<file path="src/rtl/raster_ray_scanner.sv">
`default_nettype none
// ============================================================================
// Module   : raster_ray_scanner
// Purpose  : Primary-ray source. It walks the screen and pushes one Q16.16 ray per handshake.
//            Tiled visiting order is available when RAY_SCAN_TILE_EN is defined.
// Revision : 1.0 - initial release
// ============================================================================

module raster_ray_scanner #(
    parameter int SCREEN_W = 160,
    parameter int SCREEN_H = 120,
    parameter int TILE_W   = 8,
    parameter int TILE_H   = 8
) (
    input  logic        clk,
    input  logic        resetn,
    input  logic        start,
    input  logic [31:0] cam_orig_x,
    input  logic [31:0] cam_orig_y,
    input  logic [31:0] cam_orig_z,
    input  logic [31:0] cam_dir0_x,
    input  logic [31:0] cam_dir0_y,
    input  logic [31:0] cam_dir0_z,
    input  logic [31:0] cam_du_x,
    input  logic [31:0] cam_du_y,
    input  logic [31:0] cam_du_z,
    input  logic [31:0] cam_dv_x,
    input  logic [31:0] cam_dv_y,
    input  logic [31:0] cam_dv_z,
    input  logic        fifo_full,
    output logic        add_input,
    output logic [31:0] ray_orig_x,
    output logic [31:0] ray_orig_y,
    output logic [31:0] ray_orig_z,
    output logic [31:0] ray_dir_x,
    output logic [31:0] ray_dir_y,
    output logic [31:0] ray_dir_z,
    output logic [11:0] pix_x,
    output logic [11:0] pix_y,
    output logic        busy,
    output logic        done
);

    localparam logic [11:0] c_last_x = 12'(SCREEN_W - 1);
    localparam logic [11:0] c_last_y = 12'(SCREEN_H - 1);

    typedef enum logic [1:0] {
        ST_IDLE  = 2'd0,
        ST_ISSUE = 2'd1,
        ST_HOLD  = 2'd2,
        ST_DONE  = 2'd3
    } state_t;

    state_t r_state;
    state_t w_state;

    // Axis index 0 = x, 1 = y, 2 = z.
    logic [2:0][31:0] w_cam_orig;
    logic [2:0][31:0] w_cam_dir0;
    logic [2:0][31:0] w_cam_du;
    logic [2:0][31:0] w_cam_dv;

    logic [2:0][31:0] r_orig, w_orig;
    logic [2:0][31:0] r_du, w_du;
    logic [2:0][31:0] r_dv, w_dv;
    logic [2:0][31:0] r_cur, w_cur;
    logic [2:0][31:0] r_row, w_row;
    logic [2:0][31:0] r_ray_orig, w_ray_orig;
    logic [2:0][31:0] r_ray_dir, w_ray_dir;
    logic [11:0]      r_x, w_x;
    logic [11:0]      r_y, w_y;
    logic [11:0]      r_pix_x, w_pix_x;
    logic [11:0]      r_pix_y, w_pix_y;
    logic             r_add, w_add;
    logic             r_busy, w_busy;
    logic             r_done, w_done;
    logic             w_last;

`ifdef RAY_SCAN_TILE_EN
    localparam int          c_tw_log2     = $clog2(TILE_W);
    localparam int          c_th_log2     = $clog2(TILE_H);
    localparam logic [11:0] c_tile_last_x = 12'(TILE_W - 1);
    localparam logic [11:0] c_tile_last_y = 12'(TILE_H - 1);

    logic [2:0][31:0] r_tile, w_tile;
    logic [2:0][31:0] r_trow, w_trow;
    logic [11:0]      r_tx, w_tx;
    logic [11:0]      r_ty, w_ty;
`endif

    generate
        if (SCREEN_W < 2 || SCREEN_W > 4096 || SCREEN_H < 2 || SCREEN_H > 4096 ||
            TILE_W < 1 || (TILE_W & (TILE_W - 1)) != 0 ||
            TILE_H < 1 || (TILE_H & (TILE_H - 1)) != 0) begin : g_bad_params
            $error("raster_ray_scanner: illegal screen or tile parameters");
        end
`ifdef RAY_SCAN_TILE_EN
        if ((SCREEN_W % TILE_W) != 0 || (SCREEN_H % TILE_H) != 0) begin : g_bad_tile
            $error("raster_ray_scanner: tile size must divide the screen");
        end
`endif
    endgenerate

    assign w_cam_orig = {cam_orig_z, cam_orig_y, cam_orig_x};
    assign w_cam_dir0 = {cam_dir0_z, cam_dir0_y, cam_dir0_x};
    assign w_cam_du   = {cam_du_z, cam_du_y, cam_du_x};
    assign w_cam_dv   = {cam_dv_z, cam_dv_y, cam_dv_x};

    assign w_last = (r_x == c_last_x) && (r_y == c_last_y);

    always_comb begin
        w_state    = r_state;
        w_orig     = r_orig;
        w_du       = r_du;
        w_dv       = r_dv;
        w_cur      = r_cur;
        w_row      = r_row;
        w_ray_orig = r_ray_orig;
        w_ray_dir  = r_ray_dir;
        w_x        = r_x;
        w_y        = r_y;
        w_pix_x    = r_pix_x;
        w_pix_y    = r_pix_y;
        w_add      = 1'b0;
        w_busy     = r_busy;
        w_done     = 1'b0;
`ifdef RAY_SCAN_TILE_EN
        w_tile     = r_tile;
        w_trow     = r_trow;
        w_tx       = r_tx;
        w_ty       = r_ty;
`endif

        case (r_state)
            ST_IDLE: begin
                if (start) begin
                    w_orig  = w_cam_orig;
                    w_du    = w_cam_du;
                    w_dv    = w_cam_dv;
                    w_cur   = w_cam_dir0;
                    w_row   = w_cam_dir0;
                    w_x     = 12'd0;
                    w_y     = 12'd0;
                    w_busy  = 1'b1;
`ifdef RAY_SCAN_TILE_EN
                    w_tile  = w_cam_dir0;
                    w_trow  = w_cam_dir0;
                    w_tx    = 12'd0;
                    w_ty    = 12'd0;
`endif
                    w_state = ST_ISSUE;
                end
            end

            ST_ISSUE: begin
                if (!fifo_full) begin
                    w_add      = 1'b1;
                    w_ray_dir  = r_cur;
                    w_ray_orig = r_orig;
                    w_pix_x    = r_x;
                    w_pix_y    = r_y;
                    w_state    = ST_HOLD;
                end
            end

            ST_HOLD: begin
`ifdef RAY_SCAN_TILE_EN
                if (r_tx != c_tile_last_x) begin
                    w_tx = r_tx + 12'd1;
                    w_x  = r_x + 12'd1;
                    for (int a = 0; a < 3; a++) w_cur[a] = r_cur[a] + r_du[a];
                end else if (r_ty != c_tile_last_y) begin
                    w_tx = 12'd0;
                    w_ty = r_ty + 12'd1;
                    w_x  = r_x - c_tile_last_x;
                    w_y  = r_y + 12'd1;
                    for (int a = 0; a < 3; a++) begin
                        w_row[a] = r_row[a] + r_dv[a];
                        w_cur[a] = r_row[a] + r_dv[a];
                    end
                end else if (r_x != c_last_x) begin
                    // Step right to the next tile in the same tile row.
                    w_tx = 12'd0;
                    w_ty = 12'd0;
                    w_x  = r_x + 12'd1;
                    w_y  = r_y - c_tile_last_y;
                    for (int a = 0; a < 3; a++) begin
                        w_tile[a] = r_tile[a] + (r_du[a] << c_tw_log2);
                        w_row[a]  = r_tile[a] + (r_du[a] << c_tw_log2);
                        w_cur[a]  = r_tile[a] + (r_du[a] << c_tw_log2);
                    end
                end else begin
                    w_tx = 12'd0;
                    w_ty = 12'd0;
                    w_x  = 12'd0;
                    w_y  = r_y + 12'd1;
                    for (int a = 0; a < 3; a++) begin
                        w_trow[a] = r_trow[a] + (r_dv[a] << c_th_log2);
                        w_tile[a] = r_trow[a] + (r_dv[a] << c_th_log2);
                        w_row[a]  = r_trow[a] + (r_dv[a] << c_th_log2);
                        w_cur[a]  = r_trow[a] + (r_dv[a] << c_th_log2);
                    end
                end
`else
                if (r_x != c_last_x) begin
                    w_x = r_x + 12'd1;
                    for (int a = 0; a < 3; a++) w_cur[a] = r_cur[a] + r_du[a];
                end else begin
                    w_x = 12'd0;
                    w_y = r_y + 12'd1;
                    for (int a = 0; a < 3; a++) begin
                        w_row[a] = r_row[a] + r_dv[a];
                        w_cur[a] = r_row[a] + r_dv[a];
                    end
                end
`endif
                w_state = w_last ? ST_DONE : ST_ISSUE;
            end

            ST_DONE: begin
                w_done  = 1'b1;
                w_busy  = 1'b0;
                w_state = ST_IDLE;
            end

            default: w_state = ST_IDLE;
        endcase
    end

    always_ff @(posedge clk or negedge resetn) begin
        if (!resetn) begin
            r_state    <= ST_IDLE;
            r_orig     <= '0;
            r_du       <= '0;
            r_dv       <= '0;
            r_cur      <= '0;
            r_row      <= '0;
            r_ray_orig <= '0;
            r_ray_dir  <= '0;
            r_x        <= '0;
            r_y        <= '0;
            r_pix_x    <= '0;
            r_pix_y    <= '0;
            r_add      <= 1'b0;
            r_busy     <= 1'b0;
            r_done     <= 1'b0;
`ifdef RAY_SCAN_TILE_EN
            r_tile     <= '0;
            r_trow     <= '0;
            r_tx       <= '0;
            r_ty       <= '0;
`endif
        end else begin
            r_state    <= w_state;
            r_orig     <= w_orig;
            r_du       <= w_du;
            r_dv       <= w_dv;
            r_cur      <= w_cur;
            r_row      <= w_row;
            r_ray_orig <= w_ray_orig;
            r_ray_dir  <= w_ray_dir;
            r_x        <= w_x;
            r_y        <= w_y;
            r_pix_x    <= w_pix_x;
            r_pix_y    <= w_pix_y;
            r_add      <= w_add;
            r_busy     <= w_busy;
            r_done     <= w_done;
`ifdef RAY_SCAN_TILE_EN
            r_tile     <= w_tile;
            r_trow     <= w_trow;
            r_tx       <= w_tx;
            r_ty       <= w_ty;
`endif
        end
    end

    assign add_input  = r_add;
    assign ray_orig_x = r_ray_orig[0];
    assign ray_orig_y = r_ray_orig[1];
    assign ray_orig_z = r_ray_orig[2];
    assign ray_dir_x  = r_ray_dir[0];
    assign ray_dir_y  = r_ray_dir[1];
    assign ray_dir_z  = r_ray_dir[2];
    assign pix_x      = r_pix_x;
    assign pix_y      = r_pix_y;
    assign busy       = r_busy;
    assign done       = r_done;

endmodule

`default_nettype wire

</file>
<file path="config.mk">
export PLATFORM = asap7
export DESIGN_NAME = raster_ray_scanner
export DESIGN_NICKNAME = d
export VERILOG_FILES = /design/src/rtl/raster_ray_scanner.sv
export SDC_FILE = /design/constraint.sdc
export NUM_CORES = 2
export LEC_CHECK = 0
export CAP_MARGIN = 40
export CELL_PAD_IN_SITES_DETAIL_PLACEMENT = 1
export CELL_PAD_IN_SITES_GLOBAL_PLACEMENT = 1
export CORE_ASPECT_RATIO = 1.25
export CORE_MARGIN = 1
export CORE_UTILIZATION = 45
export CORNER = TC
export DETAILED_ROUTE_END_ITERATION = 10
export DONT_BUFFER_PORTS = 1
export PLACE_DENSITY_LB_ADDON = 0.1
export SYNTH_ARGS = -nofsm -noshare
export SYNTH_HDL_FRONTEND = slang
export SYNTH_SLANG_ARGS = --single-unit
</file>
<file path="constraint.sdc">
# times in ps, capacitances in fF
create_clock -name clk -period 390 [get_ports clk]
set_clock_uncertainty 5 [all_clocks]
set_input_delay 117 -clock clk [delete_from_list [all_inputs] [get_ports clk]]
set_output_delay 117 -clock clk [all_outputs]
set_load 3 [all_outputs]
</file>
After elaboration in Yosys (flattened, before gate mapping)
Index checks and enable logic that the tools add are counted.
Storage, ports and cells
  flip-flop bits (word level): 725
  output and inout bits: 219
Operators by class
  add/subtract/negate cells: 8
  eq/ne operators: 9
  muxes and demuxes: 19
  bitwise gates (word level): 1
  reductions and logical operators: 10
Operator list (number)
  case mux 96 bit (2 select lines): 2
  2-to-1 mux 96 bit: 3
  adder 32 bit: 6
  case mux 12 bit (2 select lines): 2
  2-to-1 mux 12 bit: 3
  adder 12 x 1 -> 12 bit, second input constant: 2
  equality test 12 x 7 -> 1 bit, second input constant: 1
  equality test 12 x 8 -> 1 bit, second input constant: 1
  inequality test 12 x 8 -> 1 bit, second input constant: 1
  AND reduction 2 bit: 5
  case mux 2 bit (4 select lines): 1
  2-to-1 mux 2 bit: 3
  inequality test 2 bit, second input constant: 3
  equality test 2 bit, second input constant: 2
  2-to-1 mux 1 bit: 4
  nonzero test 2 bit: 2
  AND reduction 3 bit: 1
  equality test 2 x 1 -> 1 bit, second input constant: 1
  logical NOT 2 bit: 1
  case mux 1 bit (2 select lines): 1
  logical AND 1 bit: 1
  inverter 1 bit: 1

Logic depth before layout (Yosys ltp)
  depth in word-level cells: 4
  mapped depth: 11
  gate-level depth less buffers: 11

Least setup slack after synthesis
No wires, ideal clock.
  kind: flip-flop to flip-flop
  from: register r_du[0] (netlist bit)
  to: register r_cur[22] (netlist bit)
  library setup time: 8.5 ps
  arrival: 414.3 ps
  required time: 376.5 ps
  slack: -37.8 ps
  cell stages (with the launch flop): 12
  period minus slack after synthesis: 427.8 ps
  cells stage by stage: DFFASRHQNx1 -> NOR2x1 -> FAx1 -> MAJx2 -> OAI21x1 -> AOI211x1 -> OA21x2 -> OA21x2 -> OA21x2 -> XOR2x2 -> OR5x1 -> OA211x2
On the way
  word-level cells in the longest chain between the ends: 3
Ends and longest elaborated chain
  start, declared: RTL line 64  | logic [2:0][31:0] r_du, w_du;
  start signal, assigned: RTL line 256  | r_du <= w_du;
  adder 32 bit: RTL line 207  | for (int a = 0; a < 3; a++) w_cur[a] = r_cur[a] + r_du[a];
  2-to-1 mux 96 bit: RTL line 205  | if (r_x != c_last_x) begin
  case mux 96 bit (2 select lines): RTL line 134  | case (r_state)
  end signal, assigned: RTL line 258  | r_cur <= w_cur;
  end, declared: RTL line 66  | logic [2:0][31:0] r_cur, w_cur;
No other way between the ends.
A chain may end at the register's enable or synchronous reset.

Final worst setup path
  from: register r_dv[1] (netlist bit)
  to: register r_cur[22] (netlist bit)
On the way
  word-level cells in the longest chain between the ends: 3
Ends and longest elaborated chain
  start, declared: RTL line 65  | logic [2:0][31:0] r_dv, w_dv;
  start signal, assigned: RTL line 257  | r_dv <= w_dv;
  adder 32 bit: RTL line 213  | w_cur[a] = r_row[a] + r_dv[a];
  2-to-1 mux 96 bit: RTL line 205
  case mux 96 bit (2 select lines): RTL line 134
No other way between the ends.

==> summary.txt <==
Route
  • Vias per cell: 7.729
  • Routed wl M3: 8613 um
  • DR WL/cell: 2.945 um
  • Pre-Repair DR Iteration Count: 7
  • Final WL: 18710 um
  • M4 Wirelength: 2478 um
  • Via count: 49110
  • Drc violations: 0
  • 1st-iter DRT viols: 1211
  • Routed Antenna Nets: 0
  • M2 wire length: 6929 um

Pwr
  • Overall power: 0.01909 W
  • Int Power: 0.01142 W
  • Power share of the sequential group: 24.3%
  • Power Density: 23910 nW/um2
  • Switching power: 0.007672 W
  • Sw Ratio: 40.18%
  • Combinational Power Share: 65.1%
  • Clock Power Share: 10.6%
  • P_leak: 583.4 nW
  • Max rail drop VDD: 0.007539 V

Global route
  • Gr usage total: 12.75%
  • Total grt overflow: 0
  • Global-route wire length before repair: 26880 um
  • Vias in the first global route: 44740
  • Largest net degree at the start of global routing: 171

Floorplan
  • Die span in x: 36.89 um
  • Die area: 1683 um2
  • Core area: 1514 um2
  • Num rows: 161
  • IO Pins: 607
  • Initial Util: 45.22%
  • Die H: 45.61 um

CTS
  • TritonCTS clock tree: done
  • Cts bufs inserted: 42
  • Clock transition at the registers of the reported paths: 21 ps
  • Clock Sinks: 725
  • CTS Root Cell: BUFx16f
  • H-tree depth: 2
  • Clock Tree Buf Depth: 3
  • Clock latency on the worst-skew pair: 95 ps

Yosys
  • Gate Count Post-Synth: 4788
  • Largest cells by area after synthesis: DFFASRHQNx1 (40%), OA21x2 (6.7%), AO21x1 (5.7%), NAND2x1 (5.6%), XOR2x2 (4.8%)
  • Synthesized cell area: 684.7 um2
  • Synth Register Bits: 725
  • Sequential area share after synthesis: 40.14%
  • Top_reg_cell synth: DFFASRHQNx1
  • Area leader, netlist: DFFASRHQNx1
  • Synth unique cells: 45
  • Synthesized area per cell: 0.1430 um2
  • Share of synthesized registers carrying an async set or reset: 100.0%
  • Area share of the largest cell type after synthesis: 40.14%
  • Yosys warns: 1

Setup path
  • Reg2reg path depth: 11
  • Crit path capture: r_cur[22]$_DFFE_PN0P_
  • Setup crit start kind: flop
  • Worst reg-to-reg setup slack: -35 ps
  • FF-to-FF End: r_cur[22]$_DFFE_PN0P_
  • Crit Path Category: flop to flop
  • Crit path launch: r_dv[1]$_DFFE_PN0P_
  • Reg2reg start: r_dv[1]$_DFFE_PN0P_
  • Crit. End Element: flop
  • Worst Path Arrival: 498 ps
  • Worst path required time: 463 ps
  • Worst-path fanout max: 2

STA
  • Final WS setup: -34.96 ps
  • Tmin final: 425.0 ps
  • Max_slew headroom: -24.83%
  • Fmax: 2.353 GHz
  • Final period util: 109.0%
  • Tightest Pin Transition: 399.5 ps
  • Count of final setup violators: 75
  • Final hold violations: 0
  • RSZ-0062 raised after global routing: yes
  • WHS: 12.90 ps
  • Max-slew violations: 74

Layout
  • Ant diodes: 0
  • Fin nets: 6312
  • Synthesis-to-layout area growth: 16.62%
  • Share of cells above drive strength 1: 38.34%
  • Most frequent cells in the layout: DFFASRHQNx1 (725), TIEHIx1 (725), BUFx3 (565)
  • Post-route insts no fill: 6353
  • Finished Cell Area: 798.5 um2

Placed design
  • DP HPWL: 14410 um
  • Routability cong.: 0.5809
  • Place WS: -32.66 ps
  • Placed cells: 6175
  • Area post-placement: 761.5 um2
  • Port Buffer Count: 0

Worst hold path
  • Hold Path Class: input pin to async pin

Run
  • Max cap viols: 0

Run status
  • Failing checks: slew limit, setup timing
  • Status: finished, violations left
## Yosys cell counts, types with 20 or more instances
master,number
AND3x1,56
OA211x2,55
AND4x1,49
OA21x2,447
DFFASRHQNx1,725
NOR2x1,346
XNOR2x2,178
OA22x2,25
OAI22x1,21
XOR2x2,203
AO211x2,20
AOI21x1,45
BUFx2,292
OR3x1,77
AO22x1,26
OR2x2,188
AND2x2,191
OR4x1,36
INVx1,390
MAJx2,135
AO21x1,443
AO221x1,136
OAI21x1,82
NAND2x1,442
## cell type report
| cell class | instances | area, um2 |
|---|---|---|
| tie cells | 725 | 31.71 |
| inverters | 390 | 17.25 |
| flip-flops and latches | 725 | 274.8 |
| fillers | 10160 | 715.6 |
| clock inverters | 21 | 3.106 |
| repair buffers | 661 | 67.05 |
| multi-input cells | 3373 | 372.9 |
| well taps | 403 | 11.75 |
| clock buffers | 55 | 19.90 |
## worst max-delay path: stages (launching register included)
cell and delay [ps]:
DFFASRHQNx1 67, INVx2 18, FAx1 26, MAJx2 35, OA211x2 35, OR2x2 27
OA211x2 36, OA31x2 30, XNOR2x2 28, AND3x1 19, OR5x1 45, OA211x2 36
## state kept, by name, summed over array words and instances, names as in the netlist
name and count:
r_du 96, ray_orig_y 32, busy 1, ray_dir_y 32, add_input 1, r_dv 96, r_cur 96, r_y 12
ray_orig_z 32, ray_orig_x 32, r_orig 96, r_state 2, r_x 12, ray_dir_x 32, ray_dir_z 32, done 1
pix_x 12, r_row 96, pix_y 12
## per-stage QoR
step | util (%) | setup TNS (ps)
2_1_floorplan | - | -353.0
5_1_grt | 52.74 | -1793
3_5_place_dp | 50.29 | -1258
4_1_cts | 52.17 | -1017
3_3_place_gp | 50.29 | -966.5
6_report | 52.74 | -899.0
## power by group through the flow
stage | Combinational [W] | Sequential, W | Clock [W]
3_3_place_gp | 0.0120 | 0.00467 | 0
2_1_floorplan | 0.00972 | 0.00462 | 0
6_report | 0.0124 | 0.00464 | 0.00203
5_1_grt | 0.0129 | 0.00471 | 0.00212
4_1_cts | 0.0123 | 0.00464 | 0.00205
3_5_place_dp | 0.0120 | 0.00469 | 0
## logic make-up after synthesis
group                    Yosys count  synth area share (%)
adder cells (fa/ha/maj)          141                 2.766
other                              1              0.006388
XOR/XNOR                         384                 9.001
AND/OR/NAND/NOR                 1429                 18.76
buffers and inverters            689                 5.711
AO/OA/AOI/OAI                   1419                 23.62
flip-flops                       725                 40.14
## metal layers
metal / up-vias / global-route usage (%) / share of wire, %
M6: 0 / 0 / 0.11
M2: 28330 / 29.75 / 37
M3: 2577 / 24.30 / 46
M7: - / 0 / 0
M1: 17790 / - / -
M4: 394 / 6.093 / 13
M5: 16 / 2.944 / 3.6
## worst min path at each step
stage                      from                         to  slack (ps)  cells past startpoint
3_3_place_gp   busy$_DFFE_PN0P_           busy$_DFFE_PN0P_          52                      1
4_1_cts                  resetn  ray_orig_x[5]$_DFFE_PN0P_           2                      1
6_report                 resetn      r_orig[5]$_DFFE_PN0P_          13                      1
3_5_place_dp   busy$_DFFE_PN0P_           busy$_DFFE_PN0P_          55                      1
5_1_grt                  resetn      r_orig[5]$_DFFE_PN0P_           9                      1
2_1_floorplan  busy$_DFFE_PN0P_           busy$_DFFE_PN0P_          50                      1
## timing repair
item	in CTS	in global routing
endpoints found under the setup margin	130	166
setup buffers	44	49
hold buffers	2	0
endpoints found under the hold margin	1	0
gates resized for setup	36	57
gates cloned	0	9
pin swaps	108	114
(Power assumes the default switching activity.)
